$ cat config.mk
export PLATFORM = asap7
export DESIGN_NAME = fifo_wptr_ctrl
export DESIGN_NICKNAME = d
export VERILOG_FILES = /design/src/rtl/fifo_wptr_ctrl.sv
export SDC_FILE = /design/constraint.sdc
export NUM_CORES = 1
export LEC_CHECK = 0
export CORE_ASPECT_RATIO = 1.1
export CORE_MARGIN = 1.2
export CORE_UTILIZATION = 50
export CORNER = TC
export CTS_BUF_LIST = BUFx8_ASAP7_75t_R
export CTS_CLUSTER_SIZE = 14
export DETAILED_ROUTE_END_ITERATION = 10
export DONT_BUFFER_PORTS = 1
export HOLD_SLACK_MARGIN = 5.0
export PLACE_DENSITY = 0.68
export SETUP_SLACK_MARGIN = 50.0
export SLEW_MARGIN = 20
export SYNTH_ARGS = -nofsm -noshare
export SYNTH_HDL_FRONTEND = slang
export SYNTH_SLANG_ARGS = --single-unit
$ cat constraint.sdc
# times in ps, capacitances in fF
create_clock -name clk -period 910 [get_ports clk]
set_input_delay 227.5 -clock clk [delete_from_list [all_inputs] [get_ports clk]]
set_output_delay 227.5 -clock clk [all_outputs]
set_load 5 [all_outputs]
$ cat src/rtl/fifo_wptr_ctrl.sv
// Write-side pointer and flag controller for a dual-clock FIFO.
// Runs in the write domain; consumes the synchronized Gray read pointer.
module fifo_wptr_ctrl #(
    parameter int unsigned ADDR_BITS         = 4,
    parameter int unsigned ALMOST_FULL_LEVEL = (1 << ADDR_BITS) - 2
) (
    input  logic                 clk,
    input  logic                 reset,
    input  logic                 wr_en,
    input  logic [ADDR_BITS:0]   rptr_gray_sync,
    output logic                 push,
    output logic [ADDR_BITS-1:0] waddr,
    output logic [ADDR_BITS:0]   wptr_gray,
    output logic                 full,
    output logic                 almost_full,
    output logic [ADDR_BITS:0]   level,
    output logic                 overflow
);

    localparam int unsigned PW = ADDR_BITS + 1;

    logic [PW-1:0] wbin;
    logic [PW-1:0] wbin_next;
    logic [PW-1:0] wgray_next;
    logic [PW-1:0] rbin;
    logic [PW-1:0] rgray_full_cmp;
    logic [PW-1:0] level_next;

    assign push  = wr_en & ~full;
    assign waddr = wbin[ADDR_BITS-1:0];

    // Full when the write pointer is exactly one lap ahead: top two Gray bits inverted.
    assign rgray_full_cmp = rptr_gray_sync ^ (PW'(3) << (ADDR_BITS - 1));

    always_comb begin
        wbin_next  = wbin + PW'(push);
        wgray_next = wbin_next ^ (wbin_next >> 1);
        rbin       = '0;
        rbin[PW-1] = rptr_gray_sync[PW-1];
        for (int i = PW - 2; i >= 0; i--) begin
            rbin[i] = rbin[i+1] ^ rptr_gray_sync[i];
        end
        level_next = wbin_next - rbin;
    end

    always_ff @(posedge clk or negedge reset) begin
        if (!reset) begin
            wbin        <= '0;
            wptr_gray   <= '0;
            full        <= 1'b0;
            almost_full <= 1'b0;
            level       <= '0;
            overflow    <= 1'b0;
        end else begin
            wbin        <= wbin_next;
            wptr_gray   <= wgray_next;
            full        <= (wgray_next == rgray_full_cmp);
            level       <= level_next;
            almost_full <= (level_next >= PW'(ALMOST_FULL_LEVEL));
            overflow    <= overflow | (wr_en & full);
        end
    end

endmodule

==> results of run 1 <==
[area by class of cell]
type | count | area share (%)
clock buffer | 3 | 3.04
clock inverter | 1 | 0.253
inverter | 26 | 7.08
multi-input combinational | 55 | 41.3
sequential | 17 | 37.3
tap | 40 | 6.75
tie | 17 | 4.30
[kinds of logic after synthesis]
group | after synthesis | synth area share (%)
buffers and inverters | 26 | 8.24
DFF | 17 | 43.4
xor gates and xnor gates | 20 | 21.7
and+or+nand+nor | 23 | 14.5
AOI/OAI and AO/OA | 11 | 10.5
other | 1 | 0.294
adders and majority gates | 1 | 1.37
[flip-flops by register name (all words and copies together), names as in the netlist]
name,flops
wptr_gray,4
wbin,5
level,5
almost_full,1
full,1
overflow,1
[metrics by stage]
step / utilization, % / setup WS, ps / hold WS (ps)
after detailed placement: 60.4 / 299 / 82.9
after floorplan: - / 310 / 80.3
after global routing: 62.4 / 335 / 85.5
after CTS: 62.4 / 344 / 82.7
after global placement: 60.4 / 301 / 82.1
final: 62.4 / 345 / 82.0
[final timing paths]
| kind | to | start | slack [ps] | cells after the start |
|---|---|---|---|---|
| setup / recovery | almost_full | rptr_gray_sync[4] | 345 | 11 |
| hold / removal | wbin[4] | wbin[4] | 82 | 1 |
| setup reg to reg | almost_full | wbin[0] | 517 | 9 |
| hold reg to reg | wbin[4] | wbin[4] | 82 | 1 |
| max in group asynchronous | wbin[2] | reset | 738 | 0 |
| min in group asynchronous | wptr_gray[0] | reset | 158 | 0 |
[per-layer routing]
metal	GRT usage, %	share of wire [%]
M6	0	0
M5	2.29	6.4
M4	2.53	13
M3	8.79	47
M7	0	0
M2	8.98	33
[power breakdown]
group	internal (mW)	total, mW	switching (mW)
clock network	0.0114	0.0183	0.00694
registers	0.0409	0.0470	0.00614
logic	0.0487	0.106	0.0576
total	0.101	0.172	0.0707
[cells in the mapped netlist (2+ instances only)]
cell type	n	area [um2]
AND3x1	3	0.262
DFFASRHQNx1	17	6.44
AND2x2	7	0.612
INVx2	2	0.117
INVx1	23	1.01
OR3x1	3	0.262
NOR2x1	3	0.262
XNOR2x2	15	2.41
OR2x2	3	0.262
OA21x2	3	0.306
OA211x2	2	0.233
XOR2x2	4	0.642
OA31x2	2	0.437
==> flow_summary.yaml, run 1 <==
synth:
  ys_ff_latch: 17
  synth_flop_cell: "DFFASRHQNx1"
  synthCells: 99
  avgSynthCellArea_um2: 0.150
  netlist-cell-type-count: 25
  syn_area_um2: 14.9
  async_flop_share_pct: 100
  seq_area_frac_synth_pct: 43.4
  yosysWarnings: 1
die:
  start_util_pct: 53.6
  die_area_um2: 61.7
  fp.coreArea_um2: 27.7
  die_h_um: 8.12
  io_pins: 26
  die-width_um: 7.60
  row_count: 20
placed_design:
  numPlacedInstances: 155
  portBuffers: 0
  dpl_cell_area_um2: 16.7
  hpwl_um: 190
  globalplace.congestion: 0.464
worst_setup_path:
  path_common_cell: "XOR2x2"
  critical_path_buf_inv_count: 1
  crit_type: "primary input to flop"
  arrival_ps: 591
  cp_max_fo: 4
  slowest_delay_ps: 43
  worstPathRequired_ps: 936
  cpMaxStageDelayCell: "XOR2x2"
  end_kind: "flop"
  path_cells: "XOR2x2 -> XNOR2x2 -> XOR2x2 -> XNOR2x2 -> AND2x2 -> FAx1 -> INVx1 -> OR5x1 -> OA211x2 -> XOR2x2 -> AO31x2"
  crit_family: "XOR/XNOR gates"
  critical_path.startpoint_type: "primary input"
pwr:
  pwr_density_cell_nw_per_um2: 9930
  power.leakage_nw: 10.1
  max-vdd-ir-drop_mv: 4.25
  p_total_uw: 172
clock_network:
  cts_max_level: 1
  ctsResizeCount: 0
  cts_tree: "built"
  hold_buffers: 0
  cts_buffers: 3
  insertion_delay_ps: 44
  cts_setup_buffers: 0
  clock_sinks: 17
  root_buffer: "BUFx8"
  cts_buffer_depth: 2
  clk_pin_slew_ps: 13
worst_hold_path:
  hp-class: "flop to flop"
route:
  wl_m2_um: 71
  post_drt_via_cell_ratio: 5.21
  drt.antenna.violating_nets: 0
  drt_first_pass_iters: 2
  dr.first_iter.drc_count: 2
  drc: 0
  routed_wirelength_um: 218
  wl_per_cell_um: 1.37
  wl_m4_um: 29
  routed-wl-m3_um: 103
  num_vias: 828
status:
  status: "completed"
sta:
  final_hold_viol_count: 0
  slew_headroom_pct: 80.6
  setup_viol: 0
  fmax_ghz: 1.77
  final.period_utilization_pct: 62.1
  slew_violations: 0
  worst_pin_slew_ps: 62.2
  fin_tns_setup_ps: 0
  finalClockSkew_ps: 1.58
  rsz0062_at_grt: "no"
  min_period_ps: 565
cells_and_area:
  ff_latch_area_um2: 6.44
  final_cell_mix: "INVx1 (24), DFFASRHQNx1 (17), TIEHIx1 (17), XNOR2x2 (15), AND2x2 (7)"
  diodes: 0
  instances_no_fill: 159
  fin_area_um2: 17.3
  drive_above_1_share_pct: 38.7
  layout.nets: 129
  syn2layout_area_growth_pct: 16.4
  multi_input_area_um2: 7.14
  num-fill-cells: 146
  layout.cells.most_common: "INVx1"
global_route:
  grt_pass1_vias: 803
  grt_max_degree: 18
  overflow: 0
  grt_use_total_pct: 4.56
  grt_pass1_wl_um: 360
run:
  drv_cap: 0
Power figures use the tool's default switching activity.
==> inputs of run 2 (changes only) <==
--- a/config.mk
+++ b/config.mk
@@ -14,7 +14,7 @@
 export DETAILED_ROUTE_END_ITERATION = 10
 export DONT_BUFFER_PORTS = 1
 export HOLD_SLACK_MARGIN = 5.0
-export PLACE_DENSITY = 0.68
+export PLACE_DENSITY = 0.7
 export SETUP_SLACK_MARGIN = 50.0
 export SLEW_MARGIN = 20
 export SYNTH_ARGS = -nofsm -noshare
==> constraint.sdc (replaced) <==
# times in ps, capacitances in fF
create_clock -name clk -period 492 [get_ports clk]
set_input_delay 123 -clock clk [delete_from_list [all_inputs] [get_ports clk]]
set_output_delay 123 -clock clk [all_outputs]
set_load 5 [all_outputs]
==> run 2 against run 1 <==
- hold slack worse by 28 ps
- clock skew is 0.22 ps lower
- non-clock buffer count is 5 higher
- clock-buffer cell count stayed put
- total power is 90% higher
- critical endpoint unchanged
- combinational power is 93% higher
- die area stayed put
- highest routed layer unchanged
- routed wire length is 6.4% higher
==> flow_summary.yaml, run 2 (synthesis gave the netlist of run 1 again) <==
worst_hold_path:
  hp-class: "primary input to async pin"
cells_and_area:
  final_cell_mix: "INVx1 (24), DFFASRHQNx1 (17), TIEHIx1 (17), XNOR2x2 (15), AND2x2 (6)"
  final_core_util_pct: 64.2
  reg_top3: "level (5), wbin (5), wptr_gray (4)"
  syn2layout_area_growth_pct: 19.7
  layout.cells.most_common: "INVx1"
  layout.nets: 134
  drive_above_1_share_pct: 41.1
  instances_no_fill: 164
  diodes: 0
pwr:
  power.leakage_nw: 10.7
  max-vdd-ir-drop_mv: 7.87
  pwr_density_cell_nw_per_um2: 18300
sta:
  worst_pin_slew_ps: 62.9
  worst_slack_ps: 49.2
  min_period_ps: 443
  fin_tns_setup_ps: 0
  fmax_ghz: 2.26
  rsz0062_at_grt: "yes"
  setup_viol: 0
  finalClockSkew_ps: 1.36
  slew_headroom_pct: 80.3
  final_hold_viol_count: 0
  slew_violations: 0
  final.period_utilization_pct: 90.0
die:
  die-width_um: 7.60
  fp.coreArea_um2: 27.7
  io_pins: 26
  row_count: 20
  start_util_pct: 53.6
  die_h_um: 8.12
  die_area_um2: 61.7
run:
  drv_cap: 0
worst_setup_path:
  critical_path.startpoint_type: "primary input"
  worstPathRequired_ps: 519
  crit_type: "primary input to flop"
  end_kind: "flop"
  arrival_ps: 470
  cp_max_fo: 3
placed_design:
  dp_slack_ps: 2.97
  globalplace.congestion: 0.455
  numPlacedInstances: 159
  hpwl_um: 197
  portBuffers: 0
clock_network:
  root_buffer: "BUFx8"
  cts_buffer_depth: 2
  insertion_delay_ps: 44
  clk_pin_slew_ps: 14
  hold_buffers: 0
  cts_buffers: 3
  cts_tree: "built"
  clock_sinks: 17
  cts_max_level: 1
route:
  num_vias: 836
  highest-signal-layer: "M5"
  post_drt_via_cell_ratio: 5.10
  wl_m4_um: 28
  drt.antenna.violating_nets: 0
  dr.first_iter.drc_count: 15
  drt_first_pass_iters: 2
  drc: 0
  routed-wl-m3_um: 109
  wl_per_cell_um: 1.41
  wl_m2_um: 78
  routed_wirelength_um: 232
global_route:
  grt_max_degree: 18
  grt_pass1_vias: 836
  grt_pass1_wl_um: 380
  overflow: 0
  grt_use_total_pct: 4.98
status:
  status: "completed"
run 2: final cells by class:
cell class / count / area [um2]
clock buffer: 3 / 0.525
tap: 40 / 1.17
tie: 17 / 0.744
clock inverter: 1 / 0.0437
multi-input combinational: 55 / 7.20
inverter: 26 / 1.22
timing repair buffer: 5 / 0.437
sequential: 17 / 6.44
fill: 143 / 9.91
run 2: metrics by stage:
| stage | total power [mW] | hold slack, ps | area [um2] |
|---|---|---|---|
| after CTS | 0.326 | 53.8 | 17.7 |
| final | 0.326 | 53.9 | 17.8 |
| after floorplan | 0.274 | 80.3 | 15.6 |
| after detailed placement | 0.292 | 83.3 | 17.1 |
| after global routing | 0.340 | 52.1 | 17.8 |
| after global placement | 0.291 | 82.1 | 17.1 |
run 2: routing by layer:
layer,vias to the layer above,global-route usage [%]
M2,436,9.53
M4,16,2.67
M1,332,-
M6,0,0
M7,-,0
M3,52,9.34
M5,0,3.23
run 2: worst paths after layout:
| path | to | slack (ps) | cells past startpoint | startpoint |
|---|---|---|---|---|
| worst max-delay path | almost_full | 49 | 11 | rptr_gray_sync[4] |
| worst min-delay path | level[3] | 54 | 0 | reset |
| worst max register to register | almost_full | 101 | 9 | wbin[0] |
| worst min register to register | wbin[4] | 83 | 1 | wbin[4] |
| max in group asynchronous | wptr_gray[3] | 425 | 0 | reset |
| min in group clk | wbin[4] | 83 | 1 | wbin[4] |
run 2: report_power, final:
group | switching, mW | total (mW) | leakage, nW | internal [mW]
clock | 0.0131 | 0.0342 | 0.742 | 0.0211
sequential | 0.0114 | 0.0871 | 3.05 | 0.0756
combinational | 0.109 | 0.205 | 6.89 | 0.0961
run 2: worst max-delay path, cell delays in order:
cell and delay, ps:
XOR2x2 32, XNOR2x2 38, XOR2x2 36, XNOR2x2 38, AND2x4 20, FAx1 28, INVx1 18, OR5x1 39
OA211x2 37, XOR2x2 36, AO31x2 24
run 2: what timing repair did:
action / in CTS / in global routing
setup endpoints to repair: 1 / 1
setup buffers: 0 / 1
resized for setup: 0 / 0
endpoints found under the hold margin: 0 / 0
